==> src/rtl/regbank_ctx_sync.sv <==
// regbank_ctx_sync: keeps the shadow register bank consistent with the main bank
// across interrupt context switches. While interrupt is high the main bank is frozen
// and every CPU writeback lands only in the shadow bank, marking that register dirty.
// After the interrupt ends, the dirty registers are copied main->shadow, lowest index
// first, one per cycle in which the CPU is not using the shadow write port.

module regbank_ctx_sync #(
   parameter int  REG_NUM    = 32,
   parameter int  DATA_WIDTH = 64,
   localparam int AW         = $clog2(REG_NUM)
) (
   input  logic                  clk,
   input  logic                  reset,
   input  logic                  interrupt,
   input  logic                  write_en_cpu,
   input  logic [AW-1:0]         write_addr_cpu,
   input  logic [DATA_WIDTH-1:0] data_in_cpu,
   output logic                  main_write_en,
   output logic [AW-1:0]         sync_rd_addr,
   input  logic [DATA_WIDTH-1:0] sync_rd_data,
   output logic                  shadow_write_en,
   output logic [AW-1:0]         shadow_write_addr,
   output logic [DATA_WIDTH-1:0] shadow_data_in,
   output logic                  sync_busy,
   output logic                  sync_done,
   output logic [AW:0]           dirty_count,
   output logic                  overrun
);

   typedef enum logic [1:0] {
      IDLE = 2'd0,
      IRQ  = 2'd1,
      SYNC = 2'd2
   } state_t;

   state_t             state;
   state_t             next_state;
   logic [REG_NUM-1:0] dirty;
   logic [REG_NUM-1:0] dirty_next;
   logic               cpu_wr;
   logic               slot_grant;
   logic               sync_done_next;

   // Register 0 is hardwired, so writes to it never create or clear divergence.
   assign cpu_wr        = write_en_cpu && (write_addr_cpu != '0);
   assign main_write_en = write_en_cpu & ~interrupt;
   assign sync_busy     = (state == SYNC);

   // A copy slot exists only when the CPU leaves the shadow port free. No copy is
   // made in a cycle where interrupt has come back: the dirty bits are handed back
   // to the new interrupt context untouched.
   assign slot_grant = (state == SYNC) && !interrupt && !write_en_cpu && (dirty != '0);

   // Lowest-numbered dirty register is the next one to copy; 0 when nothing is dirty.
   always_comb begin
      sync_rd_addr = '0;
      for (int i = REG_NUM - 1; i >= 1; i--) begin
         if (dirty[i]) sync_rd_addr = AW'(i);
      end
   end

   // Number of registers whose shadow copy differs from main.
   always_comb begin
      dirty_count = '0;
      for (int i = 0; i < REG_NUM; i++) begin
         dirty_count = dirty_count + {{AW{1'b0}}, dirty[i]};
      end
   end

   // Shadow write port: the CPU always wins, otherwise a pending copy uses it.
   always_comb begin
      shadow_write_en   = 1'b0;
      shadow_write_addr = '0;
      shadow_data_in    = '0;
      if (write_en_cpu) begin
         shadow_write_en   = 1'b1;
         shadow_write_addr = write_addr_cpu;
         shadow_data_in    = data_in_cpu;
      end else if (slot_grant) begin
         shadow_write_en   = 1'b1;
         shadow_write_addr = sync_rd_addr;
         shadow_data_in    = sync_rd_data;
      end
   end

   // Divergence tracking: an interrupt-context write diverges a register, a normal
   // write lands in both banks and re-aligns it, and a copy slot re-aligns one.
   always_comb begin
      dirty_next = dirty;
      if (cpu_wr) dirty_next[write_addr_cpu] = interrupt;
      if (slot_grant) dirty_next[sync_rd_addr] = 1'b0;
   end

   // Context FSM: decisions look at the dirty set as it will be after this cycle.
   always_comb begin
      next_state     = state;
      sync_done_next = 1'b0;
      case (state)
         IDLE: begin
            if (interrupt) next_state = IRQ;
         end
         IRQ: begin
            if (!interrupt) next_state = (dirty_next != '0) ? SYNC : IDLE;
         end
         SYNC: begin
            if (interrupt) begin
               next_state = IRQ;
            end else if (dirty_next == '0) begin
               next_state     = IDLE;
               sync_done_next = 1'b1;
            end
         end
         default: next_state = IDLE;
      endcase
   end

   // State, dirty bitmap, completion pulse and sticky overrun flag.
   always_ff @(posedge clk) begin
      if (reset) begin
         state     <= IDLE;
         dirty     <= '0;
         sync_done <= 1'b0;
         overrun   <= 1'b0;
      end else begin
         state     <= next_state;
         dirty     <= dirty_next;
         sync_done <= sync_done_next;
         if ((state == SYNC) && interrupt) overrun <= 1'b1;
      end
   end

endmodule
==> config.mk <==
export PLATFORM = asap7
export DESIGN_NAME = regbank_ctx_sync
export DESIGN_NICKNAME = d
export VERILOG_FILES = /design/src/rtl/regbank_ctx_sync.sv
export SDC_FILE = /design/constraint.sdc
export NUM_CORES = 1
export LEC_CHECK = 0
export ABC_AREA = 1
export BUFFER_PORTS_ARGS = -buffer_cell BUFx2_ASAP7_75t_R
export CAP_MARGIN = 10
export CORE_MARGIN = 1
export CORE_UTILIZATION = 25
export CORNER = TC
export CTS_BUF_LIST = BUFx4_ASAP7_75t_R BUFx8_ASAP7_75t_R
export DETAILED_ROUTE_END_ITERATION = 12
export SLEW_MARGIN = 20
export SYNTH_ARGS = -nofsm -noshare
export SYNTH_HDL_FRONTEND = slang
export SYNTH_SLANG_ARGS = --single-unit
==> constraint.sdc <==
# times in ps, capacitances in fF
create_clock -name clk -period 930 [get_ports clk]
set_input_delay 232.5 -clock clk [delete_from_list [all_inputs] [get_ports clk]]
set_output_delay 232.5 -clock clk [all_outputs]
set_load 0.5 [all_outputs]
After elaboration in Yosys (flattened, before gate mapping)
Cells that the tools add are included.

Register bits: 36. Output and inout bits: 85.

Add/sub/neg operators: 31. Order comparisons: 4. Eq/ne operators: 5. Mux-type cells: 51. Bitwise logic cells: 5. Reduce and logical (&&, ||, !) cells: 16.

Operators with widths (count): $mux 5 (33); $add 6x1->6 (26); $mux 64 (2); $mux 32 (2); $reduce_bool 32->1 (2); $and 32x32->32 (1); $bwmux 32 (1); $logic_not 32->1 (1); $not 32->32 (1); $lt 5x6->1 const B (2); $demux 1 s5 (2); $ge 5x1->1 const B (2); $mux 2 (5); $logic_and 1x1->1 (7); $add 5x1->6 (1); $pmux 2 s3 (1); $add 4x1->5 (1); $mux 1 (5); $reduce_bool 5->1 (1); $add 3x1->4 (1); $ne 2x2->1 const B (2); $add 2x1->3 (1); $ne 3x2->1 const B (1); $reduce_and 3->1 (1); 8 further kinds (10).

Logic depth before layout (Yosys ltp)
Gate-level depths: netlist (run 1).

Word-level depth: 42. Mapped depth: 20. Gate-level depth less buffers: 20.

Least setup slack after synthesis (run 1)
Ideal clock, no wire load.

Path type: reg-to-output. From: register dirty[1]. To: output dirty_count[4]. Arrival: 681.5 ps. Data required time: 697.5 ps. Setup slack: 16.0 ps. Stages on the path, launching flop included: 18. Path through: DFFHQNx1 > INVx2 > FAx1 > FAx1 > INVx1 > FAx1 > INVx1 > FAx1 > INVx1 > FAx1 > INVx1 > FAx1 > AND2x2 > FAx1 > INVx1 > FAx1 > FAx1 > XOR2x2.

Longest elaborated chain between the ends: 31.

RTL lines: from (decl) (RTL line 38) `logic [REG_NUM-1:0] dirty;`; from (signal assigned) (RTL line 126) `dirty <= dirty_next;`; $add 1x1->2 (RTL line 66) `dirty_count = dirty_count + {{AW{1'b0}}, dirty[i]};`; $add 2x1->3 (RTL line 66); $add 3x1->4 (RTL line 66); $add 4x1->5 (RTL line 66); $add 5x1->6 (RTL line 66); $add 6x1->6 (26 in a row) (RTL line 66); to (decl) (RTL line 26) `output logic [AW:0] dirty_count,`.

No other way between the ends.

Worst setup path after layout (run 1)
From: register dirty[19]. To: output dirty_count[4].

Longest elaborated chain between the ends: 13.

RTL lines (RTL line): $add 6x1->6 (13 in a row) (66).

No other way between the ends.

==> flow_metrics.env, run 1 <==
export IMPL_wl_um=2120
export IMPL_synthesis_nets=734
export IMPL_dp_cells=905
export IMPL_ios=222
export IMPL_ys_warn_count=1
export IMPL_clock_sinks=36
export IMPL_crit_chain="INVx1 -> FAx1 -> BUFx3 -> FAx1 -> INVx1 -> FAx1 -> INVx1 -> FAx1 -> INVx1 -> FAx1 -> INVx1 -> FAx1 -> AND2x2 -> FAx1 -> INVx1 -> FAx1 -> FAx1 -> XOR2x2 -> BUFx3"
export IMPL_ys_top_cells_by_count="INVx1 (87), AO22x1 (68), AND2x2 (61)"
export IMPL_power_density_mw_per_mm2=1460
export IMPL_synthToLayoutAreaGrowth_pct=32.8
export IMPL_finalPower_mw=0.121
export IMPL_rows=58
export IMPL_holdCritStartpoint="overrun"
export IMPL_cts_inserted_buffers=5
export IMPL_slew_violations=0
export IMPL_postSynth_asyncResetShare_pct=0
export IMPL_synth_top_cells_by_area="DFFHQNx1 (17%), AO22x1 (14%), AND2x2 (8.6%), FAx1 (8.2%), AOI21x1 (7.1%)"
export IMPL_synth_most_common_cell="INVx1"
export IMPL_grt_overflow=0
export IMPL_gr_usage_all_layers_pct=7.86
export IMPL_finalNonFillerCells=915
export IMPL_die_w_um=17.8
export IMPL_reg2reg_setup_slack_ps=375
export IMPL_root_buffer="BUFx4"
export IMPL_cts_tree="built"
export IMPL_max_stage_delay_ps=58
export IMPL_grt_max_degree=76
export IMPL_drc_errors=0
export IMPL_setup_viol=4
export IMPL_crit_start="dirty[19]"
export IMPL_synth_top_area_cell="DFFHQNx1"
export IMPL_first_iter_violations=135
export IMPL_viasPerCell=6.58
export IMPL_post_route_period_util_pct=105
export IMPL_synth_seq_cells=36
export IMPL_dr_total_vias=6019
export IMPL_diodes=0
export IMPL_synthFlopType="DFFHQNx1"
export IMPL_irDropWorstVdd_mv=0.549
export IMPL_max_freq_ghz=1.02
export IMPL_place_congestion=0.613
export IMPL_cp_required_ps=698
export IMPL_clk_pin_slew_ps=25
export IMPL_syn_area_um2=62.4
export IMPL_drt_pass1_iterations=4
export IMPL_h_tree_depth=2
export IMPL_rsz0062_at_grt="true"
export IMPL_clock_path_buffers=2
export IMPL_die_y_um=17.8
export IMPL_ys_types=28
export IMPL_fin_util_pct=33.7
export IMPL_max_slew_worst_pin_slew_ps=221
export IMPL_violations="negative setup slack"
export IMPL_avgSynthCellArea_um2=0.109
export IMPL_place_hpwl_um=1820
export IMPL_fin_crit_ps=977
export IMPL_criticalPathCategory="register to output pin"
export IMPL_layout_nets=960
export IMPL_wl_per_cell_um=2.32
export IMPL_clock_latency_ps=57
export IMPL_final_antenna_net_count=0
export IMPL_rr_worst_depth=18
export IMPL_drv_cap=0
export IMPL_port_buffers=221
export IMPL_status="complete, but fails checks"
export IMPL_clock_skew_ps=2.93
export IMPL_drive_gt1_share_pct=44.8
export IMPL_ys_seq_area_share_pct=16.8
export IMPL_core_area_um2=246
export IMPL_cp_arrival_ps=744
export IMPL_reg2reg_from="dirty[12]"
export IMPL_crit_path_end="dirty_count[4]"
export IMPL_cp_slowest_cell="FAx1"
export IMPL_start_util_pct=25.3
export IMPL_p_leak_nw=82.8
export IMPL_synth_top_area_share_pct=16.8
export IMPL_die_area_um2=317
export IMPL_crit_fanout=2
export IMPL_relSlewSlack_pct=30.9
export IMPL_cp_common_cell="FAx1"
export IMPL_grt_pass1_vias=5691
export IMPL_fillCellCount=1276
export IMPL_setup_ws_ps=-46.6
export IMPL_endpoint_kind="output pin"
export IMPL_syn_inst=572
export IMPL_grt_first_pass_wirelength_um=3160
export IMPL_timing_rr_end="state[1]"
export IMPL_startpoint_type="register"
export IMPL_hold_path_class="register to register"
export IMPL_hold_viol=0
-- cell usage in the layout (no fill, tap or decap) --
master / instances
AND3x1: 20
XNOR2x2: 3
BUFx2: 218
NAND3x1: 2
OAI21x1: 24
BUFx3: 26
NAND2x1: 49
INVx1: 86
AO21x1: 29
XOR2x2: 3
AO21x2: 1
OR3x1: 7
NOR3x1: 1
AND5x1: 1
INVx2: 10
OA21x2: 17
NAND2x2: 2
INVx3: 1
AOI21x1: 38
AND4x1: 4
OR4x1: 1
NOR2x1: 50
INVx4: 1
BUFx4: 5
AO22x1: 68
AND2x2: 61
NOR2x2: 6
AND2x4: 2
OA211x2: 2
DFFHQNx1: 36
FAx1: 25
-- per-layer routing --
metal	wire length, µm	vias up	track usage (%)
M1	-	2290	-
M2	757	3114	16.7
M3	957	415	15.2
M4	216	200	3.19
M5	187	0	3.60
M6	0	0	0
M7	0	-	0
-- how the worst min path moves through the flow --
stage / slack (ps) / endpoint / cells after the start
CTS: 80 / state[0] / 1
global placement: 78 / state[0] / 1
global route: 83 / state[0] / 1
detailed placement: 79 / state[0] / 1
finish: 80 / overrun / 3
floorplan: 73 / dirty[0] / 2
-- critical path, delay by kind of cell, from the launching register on --
| family | cells | cell delay [ps] |
|---|---|---|
| XOR/XNOR | 1 | 39 |
| adder cells (fa/ha/maj) | 9 | 397 |
| buffers and inverters | 8 | 160 |
| flip-flops | 1 | 56 |
| AND/OR/NAND/NOR | 1 | 32 |
-- stage by stage --
stage                     instance area [µm²]  worst slack [ps]  hold slack, ps  TNS [ps]
after global routing                     82.8             -87.1            83.2      -272
after floorplan                          62.4              16.0            72.8         0
after detailed placement                 81.9             -5.46            79.2     -5.46
final                                    82.8             -46.6            79.9      -107
after global placement                   81.9             -4.03            78.2     -4.03
after CTS                                82.7             -66.8            80.1      -189
-- cell type report --
class / count / area (µm²) / share of cell area, %
tap: 116 / 3.38 / 4.08
timing repair buffer: 244 / 18.2 / 21.9
sequential: 36 / 10.5 / 12.7
inverter: 95 / 4.29 / 5.18
clock inverter: 3 / 0.219 / 0.264
multi-input combinational: 416 / 45.8 / 55.2
clock buffer: 5 / 0.510 / 0.616
-- flip-flops by register name, summed over array words and instances, names as in the netlist --
name and flops:
overrun 1, sync_done 1, state 2, dirty 32
-- kinds of logic after synthesis --
kind of cell             count (synthesis)  synth area share [%]
flip-flops                              36                  16.8
buffers and inverters                  120                  9.80
XOR/XNOR                                 6                  1.54
AO/OA/AOI/OAI                          179                  33.3
AND/OR/NAND/NOR                        206                  30.3
adder cells (fa/ha/maj)                 25                  8.18
-- what timing repair did --
| item | CTS | global route |
|---|---|---|
| pin swaps | 9 | 5 |
| gates resized for setup | 4 | 0 |
| endpoints found under the setup margin | 4 | 5 |
| hold buffers | 0 | 0 |
| setup buffers | 1 | 1 |
-- power by group --
part	switching (mW)	internal (mW)	total (mW)
logic	0.0223	0.0231	0.0455
registers	0.000530	0.0461	0.0466
clock network	0.0178	0.0110	0.0288
total	0.0407	0.0802	0.121
Note: power is estimated with default switching activity, not from simulation.
==> inputs of run 2 (changes only) <==
- CORE_UTILIZATION: 25 -> 46
- PLACE_DENSITY: not set -> 0.81
==> run 2 against run 1 <==
  * The run still ends with negative setup slack unresolved
  * Register-to-register slack barely moved
  * Hold slack improved by 1.2 ps
  * Power rose by 3.2%
  * Combinational power barely moved
  * Via count rose by 3.4%
  * Clock-buffer cell count rose by 2
==> flow_metrics.env, run 2 (synthesized netlist as in run 1, its figures left out) <==
export IMPL_grt_max_degree=78
export IMPL_grt_pass1_vias=5931
export IMPL_die_area_um2=186
export IMPL_regArea_um2=10.5
export IMPL_dr_total_vias=6223
export IMPL_die_y_um=13.6
export IMPL_clock_path_buffers=2
export IMPL_post_route_period_util_pct=108
export IMPL_holdCritStartpoint="state[1]"
export IMPL_core_area_um2=132
export IMPL_power_density_mw_per_mm2=1520
export IMPL_final_common_cell="BUFx2"
export IMPL_grt_first_pass_wirelength_um=2970
export IMPL_cp_required_ps=698
export IMPL_cts_hold_buf=0
export IMPL_fillCellCount=699
export IMPL_fin_util_pct=62.4
export IMPL_max_slew_worst_pin_slew_ps=210
export IMPL_violations="negative setup slack"
export IMPL_setup_ws_ps=-74.4
export IMPL_h_tree_depth=2
export IMPL_endpoint_kind="output pin"
export IMPL_postLayoutCellArea_um2=82.2
export IMPL_cp_arrival_ps=772
export IMPL_diodes=0
export IMPL_postPlaceCellArea_um2=80.7
export IMPL_finalNonFillerCells=884
export IMPL_hold_viol=0
export IMPL_criticalPathCategory="register to output pin"
export IMPL_hold_path_class="register to register"
export IMPL_root_buffer="BUFx4"
export IMPL_wl_per_cell_um=2.27
export IMPL_rows=42
export IMPL_drive_gt1_share_pct=45.4
export IMPL_rsz0062_at_grt="true"
export IMPL_place_hpwl_um=1740
export IMPL_multiInputGateArea_um2=45.8
export IMPL_wl_um=2010
export IMPL_startpoint_type="register"
export IMPL_setup_viol=4
export IMPL_drc_errors=0
export IMPL_largest_register_ffs=32
export IMPL_dp_cells=871
export IMPL_gr_usage_all_layers_pct=12.7
export IMPL_p_leak_nw=83.5
export IMPL_final_antenna_net_count=0
export IMPL_die_w_um=13.6
export IMPL_relSlewSlack_pct=34.3
export IMPL_finalPower_mw=0.125
export IMPL_fin_crit_ps=1004
export IMPL_place_congestion=0.657
export IMPL_clock_sinks=36
export IMPL_layout_nets=961
export IMPL_final_cell_mix="BUFx2 (217), INVx1 (82), AO22x1 (68), AND2x2 (61), NOR2x1 (50)"
export IMPL_start_util_pct=47.4
export IMPL_crit_fanout=2
export IMPL_reg2reg_from="dirty[12]"
export IMPL_pre_cts_slack_ps=-24.3
export IMPL_reg_largest_list="dirty x32, state x2"
export IMPL_cts_tree="built"
export IMPL_slew_violations=0
export IMPL_cts_inserted_buffers=5
export IMPL_status="complete, but fails checks"
export IMPL_drv_cap=0
export IMPL_crit_start="dirty[19]"
export IMPL_clock_latency_ps=57
export IMPL_largest_register="dirty"
export IMPL_synthToLayoutAreaGrowth_pct=31.8
export IMPL_irDropWorstVdd_mv=0.569
export IMPL_clock_skew_ps=4.15
export IMPL_first_iter_violations=99
export IMPL_port_buffers=221
export IMPL_clk_pin_slew_ps=24
export IMPL_drt_pass1_iterations=4
export IMPL_grt_overflow=0
export IMPL_viasPerCell=7.04
export IMPL_max_freq_ghz=0.996
export IMPL_ios=222
==> run 2: power by group <==
group | internal, mW | total, mW | switching, mW
clock network | 0.0157 | 0.0324 | 0.0167
logic | 0.0234 | 0.0457 | 0.0222
registers | 0.0461 | 0.0467 | 0.000543
total | 0.0853 | 0.125 | 0.0394
==> run 2: critical path, cell delays in order (launching register included) <==
cell and delay [ps]:
DFFHQNx1 60, INVx2 17, FAx1 63, FAx1 71, INVx1 22, FAx1 53, INVx1 23, FAx1 61
INVx1 19, FAx1 52, INVx1 19, FAx1 58, AND2x2 32, FAx1 20, INVx1 19, FAx1 40
FAx1 29, XOR2x2 40, BUFx3 16
==> run 2: path summary, 6_finish.rpt <==
path	endpoint	slack, ps	cells after the start
worst max-delay path	dirty_count[4]	-74	18
worst min-delay path	state[0]	81	1
worst min register to register	state[0]	81	1
worst max register to register	state[1]	376	18
==> run 2: area by class of cell <==
cell class	count	area share [%]
Clock buffer	7	0.958
Multi-Input combinational cell	416	55.7
Timing Repair Buffer	245	22.2
Tap cell	84	2.98
Sequential cell	36	12.8
Inverter	95	5.29
Clock inverter	1	0.106
==> run 2: routing by layer <==
layer / global-route usage, % / up-vias / wire [µm]
M7: 0 / - / 0
M6: 0 / 0 / 0
M5: 4.25 / 0 / 158
M4: 6.74 / 173 / 351
M3: 25.1 / 611 / 910
M2: 26.2 / 3144 / 586
M1: - / 2295 / -
==> run 2: through the flow <==
step                hold slack [ps]  setup TNS [ps]
floorplan                      72.8               0
global placement               78.0               0
detailed placement             81.3           -43.5
CTS                            81.3            -259
global route                   84.4            -397
finish                         81.1            -242
==> run 2: repair_timing <==
action | CTS | global route
gates resized for setup | 6 | 3
cloned | 0 | 0
endpoints found under the setup margin | 4 | 6
setup buffers | 2 | 3
pin swaps | 12 | 8
